===== config.mk =====
export PLATFORM = asap7
export DESIGN_NAME = tagged_array_reader_flat
export DESIGN_NICKNAME = d
export VERILOG_FILES = /design/src/rtl/tagged_array_reader_if.sv /design/src/rtl/tagged_array_reader.sv /design/src/flat_wrapper.sv
export SDC_FILE = /design/constraint.sdc
export NUM_CORES = 1
export LEC_CHECK = 0
export BUFFER_PORTS_ARGS = -buffer_cell BUFx2_ASAP7_75t_R
export CORE_MARGIN = 1
export CORE_UTILIZATION = 50
export CORNER = BC
export CTS_CLUSTER_SIZE = 8
export DETAILED_ROUTE_END_ITERATION = 10
export GPL_ROUTABILITY_DRIVEN = 0
export PLACE_DENSITY = 0.71
export SLEW_MARGIN = 20
export SYNTH_ARGS = -nofsm -noshare
export SYNTH_HDL_FRONTEND = slang
export SYNTH_SLANG_ARGS = --single-unit

===== constraint.sdc =====
# times in ps, capacitances in fF
create_clock -name clk -period 536 [get_ports clk]
set_input_delay 80.4 -clock clk [delete_from_list [all_inputs] [get_ports clk]]
set_output_delay 80.4 -clock clk [all_outputs]
set_load 1 [all_outputs]

===== src/rtl/tagged_array_reader_if.sv =====
// Write port and buffered read request/response bus of the tag-labelled array reader.
interface tagged_array_reader_if #(
  parameter int DW = 3,
  parameter int CW = 8
);
  logic          wr_en;
  logic [3:0]    wr_idx;
  logic          wr_tag;
  logic [DW-1:0] wr_data;
  logic          rd_req;
  logic [3:0]    rd_idx;
  logic          rd_ready;
  logic          rd_ack;
  logic          rd_low_valid;
  logic [DW-1:0] rd_low_data;
  logic          rd_high_valid;
  logic [DW-1:0] rd_high_data;
  logic [CW-1:0] rd_high_cnt;

  modport master (
    output wr_en, wr_idx, wr_tag, wr_data, rd_req, rd_idx, rd_ack,
    input  rd_ready, rd_low_valid, rd_low_data, rd_high_valid, rd_high_data, rd_high_cnt
  );

  modport slave (
    input  wr_en, wr_idx, wr_tag, wr_data, rd_req, rd_idx, rd_ack,
    output rd_ready, rd_low_valid, rd_low_data, rd_high_valid, rd_high_data, rd_high_cnt
  );
endinterface


===== src/rtl/tagged_array_reader.sv =====
// 16-entry tagged array with a one-deep read response buffer; responses are steered
// to the low or high port by the captured entry tag.
module tagged_array_reader #(
  parameter int ENTRIES = 16,
  parameter int DW      = 3,
  parameter int CW      = 8
) (
  input  logic                  clk,
  input  logic                  rst_n,
  tagged_array_reader_if.slave  bus
);
  typedef enum logic {EMPTY, FULL} state_t;

  logic          tags_reg [ENTRIES];
  logic [DW-1:0] data_reg [ENTRIES];

  state_t        state_reg, state_next;
  logic          buf_tag_reg, buf_tag_next;
  logic [DW-1:0] buf_data_reg, buf_data_next;
  logic [CW-1:0] cnt_reg, cnt_next;
  logic          ready;
  logic          accept;

  // Tag and data are always written as a pair so an entry never holds a mixed label.
  always_ff @(posedge clk) begin
    if (!rst_n) begin
      for (int i = 0; i < ENTRIES; i++) begin
        tags_reg[i] <= 1'b0;
        data_reg[i] <= '0;
      end
    end else if (bus.wr_en) begin
      tags_reg[bus.wr_idx] <= bus.wr_tag;
      data_reg[bus.wr_idx] <= bus.wr_data;
    end
  end

  always_ff @(posedge clk) begin
    if (!rst_n) begin
      state_reg    <= EMPTY;
      buf_tag_reg  <= 1'b0;
      buf_data_reg <= '0;
      cnt_reg      <= '0;
    end else begin
      state_reg    <= state_next;
      buf_tag_reg  <= buf_tag_next;
      buf_data_reg <= buf_data_next;
      cnt_reg      <= cnt_next;
    end
  end

  // Capture reads the pre-write array contents, so a same-cycle write is never seen.
  always_comb begin
    state_next    = state_reg;
    buf_tag_next  = buf_tag_reg;
    buf_data_next = buf_data_reg;
    cnt_next      = cnt_reg;
    ready         = 1'b1;
    case (state_reg)
      EMPTY:   ready = 1'b1;
      FULL:    ready = bus.rd_ack;
      default: ready = 1'b1;
    endcase
    accept = bus.rd_req & ready;
    if (accept) begin
      state_next    = FULL;
      buf_tag_next  = tags_reg[bus.rd_idx];
      buf_data_next = data_reg[bus.rd_idx];
      if (tags_reg[bus.rd_idx] && (cnt_reg != {CW{1'b1}}))
        cnt_next = cnt_reg + CW'(1);
    end else if ((state_reg == FULL) && bus.rd_ack) begin
      state_next = EMPTY;
    end
  end

  // Valids depend only on state and tag; data ports are zeroed when their valid is low.
  assign bus.rd_ready      = ready;
  assign bus.rd_low_valid  = (state_reg == FULL) && !buf_tag_reg;
  assign bus.rd_high_valid = (state_reg == FULL) &&  buf_tag_reg;
  assign bus.rd_low_data   = bus.rd_low_valid  ? buf_data_reg : '0;
  assign bus.rd_high_data  = bus.rd_high_valid ? buf_data_reg : '0;
  assign bus.rd_high_cnt   = cnt_reg;
endmodule


===== src/flat_wrapper.sv =====
// flat-port wrapper written by rule: the top's interface ports become plain ports
module tagged_array_reader_flat 
#(
  parameter int ENTRIES = 16,
  parameter int DW      = 3,
  parameter int CW      = 8
)
  (clk, rst_n, bus_wr_en, bus_wr_idx, bus_wr_tag, bus_wr_data, bus_rd_req, bus_rd_idx, bus_rd_ack, bus_rd_ready, bus_rd_low_valid, bus_rd_low_data, bus_rd_high_valid, bus_rd_high_data, bus_rd_high_cnt);
  tagged_array_reader_if #(.DW(DW), .CW(CW)) bus_i ();
  input  logic clk;
  input  logic rst_n;
  input wire logic [$bits(bus_i.wr_en)-1:0] bus_wr_en;
  input wire logic [$bits(bus_i.wr_idx)-1:0] bus_wr_idx;
  input wire logic [$bits(bus_i.wr_tag)-1:0] bus_wr_tag;
  input wire logic [$bits(bus_i.wr_data)-1:0] bus_wr_data;
  input wire logic [$bits(bus_i.rd_req)-1:0] bus_rd_req;
  input wire logic [$bits(bus_i.rd_idx)-1:0] bus_rd_idx;
  input wire logic [$bits(bus_i.rd_ack)-1:0] bus_rd_ack;
  output wire logic [$bits(bus_i.rd_ready)-1:0] bus_rd_ready;
  output wire logic [$bits(bus_i.rd_low_valid)-1:0] bus_rd_low_valid;
  output wire logic [$bits(bus_i.rd_low_data)-1:0] bus_rd_low_data;
  output wire logic [$bits(bus_i.rd_high_valid)-1:0] bus_rd_high_valid;
  output wire logic [$bits(bus_i.rd_high_data)-1:0] bus_rd_high_data;
  output wire logic [$bits(bus_i.rd_high_cnt)-1:0] bus_rd_high_cnt;
  assign bus_i.wr_en = bus_wr_en;
  assign bus_i.wr_idx = bus_wr_idx;
  assign bus_i.wr_tag = bus_wr_tag;
  assign bus_i.wr_data = bus_wr_data;
  assign bus_i.rd_req = bus_rd_req;
  assign bus_i.rd_idx = bus_rd_idx;
  assign bus_i.rd_ack = bus_rd_ack;
  assign bus_rd_ready = bus_i.rd_ready;
  assign bus_rd_low_valid = bus_i.rd_low_valid;
  assign bus_rd_low_data = bus_i.rd_low_data;
  assign bus_rd_high_valid = bus_i.rd_high_valid;
  assign bus_rd_high_data = bus_i.rd_high_data;
  assign bus_rd_high_cnt = bus_i.rd_high_cnt;
  tagged_array_reader #(.ENTRIES(ENTRIES), .DW(DW), .CW(CW)) u_core (.clk(clk), .rst_n(rst_n), .bus(bus_i));
endmodule

==> results <==
- Sequential cells were found to cover 38.9% of the synthesized design area.
- Clock-pin slew was measured on the worst setup and hold paths at 17 ps.
- The average cell area after synthesis is around 0.11 um2.
- The first detailed-routing pass took 6 iterations.
- Based on the critical path, the design can be clocked at up to 3510 MHz.
- After detailed routing, the average wire length per cell comes to ~1.9 um.
- Including well taps, the total number of placed cells is 594.
- In this run, post-CTS repair resized a total of 0 instances.
- Counting I/O delays and the setup requirement, the final critical path takes 285 ps.
- The floorplan die area is roughly 160 um2.
- At the pin with the least slew margin, the transition time is a little over 200 ps.
- The floorplan step defined a core boundary enclosing 113 um2.
- The number of synthesized register bits is 77.
- Once the floorplan was initialized, standard cells occupied 51.3% of the core.
- The kind of capture point of the worst setup path is a register.
- The number of cells on the worst reg-to-reg path is 7.
- For this run, the number of Yosys warnings is 1.
- The count of hold buffers inserted by post-cts repair is 0.
- The worst setup path is launched from an input port.
- The DRC violation total after the first TritonRoute iteration is about 110.
- The number of standard cells after synthesis is between 500 and 600.
- The count of buffers added on input and output ports is 33.
- The final core utilization is 55.2%.
- STA puts the critical path data arrival time at ~320 ps.
- The area added between synthesis and finish is 7.65%.
- The root buffer cell chosen for the clock tree is BUFx4.
- The worst setup path category is in2reg.
- For this block, the via count after detailed routing is between 4000 and 5000.
- The highest-utilization routing layer at the global route stage is M2.
- Counting instances, the worst hold path has a depth of 2.
- The design area is between 60 and 70 um2.
- The clock passes through at most 2 buffers.
- The final layout contains approximately 540 nets.
- The critical register-to-register path startpoint is u_core.bus.rd_high_cnt[0].
- The antenna diode count is 0.
- The path class of the tightest hold or removal check is reg2reg.
- OpenSTA, run right after detailed placement, puts the worst setup slack at approximately 200 ps.
- The wire length of the first global-routing pass is between 1500 and 2000 um.
- The count of endpoints failing hold in the final timing report was 0.
- The total setup buffers inserted after CTS is 0.
- The via count of the first global-routing pass was 3789.
- The analysis attributes to cell leakage a power of 42.6 nW.
- The floorplan step set the die height to 12.7 um.
- TritonCTS built the clock tree.
- Summing internal, switching and leakage power gives around 0.43 mW.
- The finished layout holds 610 standard cells, fillers aside.
- The residual antenna-violating net count after detailed routing is 0.
- For this run, asynchronously set or reset flops after synthesis account for 0%.
- For the final database, setup skew stands at roughly 3.0 ps.
- The global routing usage on M2 is approximately a fifth.
- Headroom to the max-slew limit came out at 36.4%.
- The maximum fanout encountered on the critical timing path is 38.
- The worst-case register-to-register setup slack is roughly 300 ps.
- Global routing used 1.99% of the available M4 tracks.
- The final critical path takes up between 50% and 60% of the cycle.
- In this run, distinct cell masters in the synthesized netlist total 24.
- The placement row count is 39.
- The path with the worst hold slack has its endpoint at u_core.bus.rd_high_cnt[7].
- After detailed placement, the total cell area comes to 60.3 um2.
- Counting the buffers created by CTS gives 9.
- The number of flip-flops in the largest register is 48.
- The synthesized area is roughly 58 um2.
- The minimum setup slack in the final design is 251 ps.
- Global routing consumed, on the M3 layer, between 10% and 20% of the routing resources.
- The horizontal die dimension is ~13 um.
- Power spread over the standard cell area amounts to between 6000 and 7000 nW/um2.
- The post-DP HPWL is between 800 and 900 um.
- For this run, the total global-route usage over all layers was measured as about 8.6%.
- The most frequently used flop master after synthesis is DFFHQNx1.
- After detailed routing, the number of vias per cell comes to ~7.
- Summed over all layers, the routed wires come to approximately 1100 um.
- The number of H-tree levels is 3.
- 34 I/O pins were placed.
- Setup violations remaining at the end of the flow were counted as 0.
- Counting every net in the synthesized netlist gives about 530.
- The layout cell share with drive strength beyond 1 is 23.1%.
- The clock reaches the later pin of the worst-skew pair after ~47 ps.
- For the worst setup path, the data required time is between 500 and 600 ps.
- The worst register-to-register path ends at u_core.bus.rd_high_cnt[5].
- The number of design rule violations left after detail routing is 0.
- The beginning of the worst hold path is u_core.bus.rd_high_cnt[7].
- The number of maximum-capacitance constraint violations is 0.
- IR analysis of the VDD net gives a maximum drop of just over 2 mV.
- The flow ran to the end, and the final reports show no timing, DRC or antenna violations.
- Setup repair after global routing left no endpoint under its margin.
- The maximum number of pins on one net before global-route repair is ~80.
- The total count of max-transition violations in the final report is 0.
- The sink count of the clock tree is 77.
- The worst hold-check slack is 46.8 ps.
- The total congestion overflow is 0.
- For the final routed database, the setup TNS stands at 0 ps.
[cell type report]
cell class	count	area (um2)
well taps	78	2.27
repair buffers	34	2.49
fillers	628	50.4
inverters	88	3.86
clock inverters	2	0.146
multi-input cells	317	29.3
clock buffers	14	1.69
flip-flops and latches	77	22.5
[power breakdown]
group | leakage [nW] | switching, mW | total, mW | internal [mW]
Combinational | 28.5 | 0.0299 | 0.0523 | 0.0224
Clock | 1.46 | 0.0763 | 0.155 | 0.0783
Sequential | 12.7 | 0.00329 | 0.225 | 0.221
[worst max-delay path, cell delays in order]
cell	delay, ps
BUFx2	26
BUFx3	48
AND2x2	28
AO21x1	16
AND3x1	14
OR5x1	38
NAND2x2	22
AND4x1	24
OA21x2	16
[worst max path at each step]
stage	startpoint	end	slack (ps)	cells after the start
after global placement	bus_rd_idx[0]	u_core.bus.rd_high_cnt[5]	203	9
after global routing	bus_rd_idx[0]	u_core.bus.rd_high_cnt[5]	245	9
after floorplan	bus_rd_idx[3]	u_core.bus.rd_high_cnt[5]	281	7
after detailed placement	bus_rd_idx[0]	u_core.bus.rd_high_cnt[5]	201	9
final	bus_rd_idx[0]	u_core.bus.rd_high_cnt[5]	251	9
after CTS	bus_rd_idx[0]	u_core.bus.rd_high_cnt[5]	256	9
[layout by cell type (no fill, tap or decap), drive strengths merged]
cell / count
OR2: 3
OAI21: 2
OR5: 3
OR3: 21
AND5: 1
NAND2: 45
OR4: 1
AND4: 5
BUF: 48
AOI21: 2
AND3: 84
AND2: 32
NOR2: 7
INV: 90
NOR3: 1
OA211: 29
OA21: 3
AO21: 77
XNOR2: 1
DFFHQN: 77
[per-layer routing]
layer / wire, um / vias to the layer above
M4: 88 / 23
M6: 0 / 0
M7: 0 / -
M1: - / 1721
M2: 480 / 2302
M5: 24 / 0
M3: 550 / 204
[cells in the mapped netlist (2+ instances only)]
master    instances  area (um2)
OR3x1            21        1.84
OR5x1             3       0.350
OA211x2          29        3.38
NOR2x1            7       0.612
AOI21x1           2       0.233
DFFHQNx1         77        22.5
OR2x2             3       0.262
AND2x2           32        2.80
BUFx2            26        1.90
AND3x2            3       0.306
AO21x1           77        6.74
AND3x1           81        7.09
NAND2x1          43        3.76
AND4x1            5       0.510
OA21x2            3       0.306
NAND2x2           2       0.292
BUFx6f            2       0.292
OAI21x1           2       0.233
INVx1            87        3.81
[cells by family (layout without fill, tap and decap cells)]
family,Yosys count,in the layout,share of synthesized area (%)
buffers and inverters,116,138,10.5
xor gates and xnor gates,1,1,0.303
and+or+nand+nor,203,203,31.5
AOI/OAI and AO/OA,113,113,18.9
DFF,77,77,38.9
(Power assumes the default switching activity.)
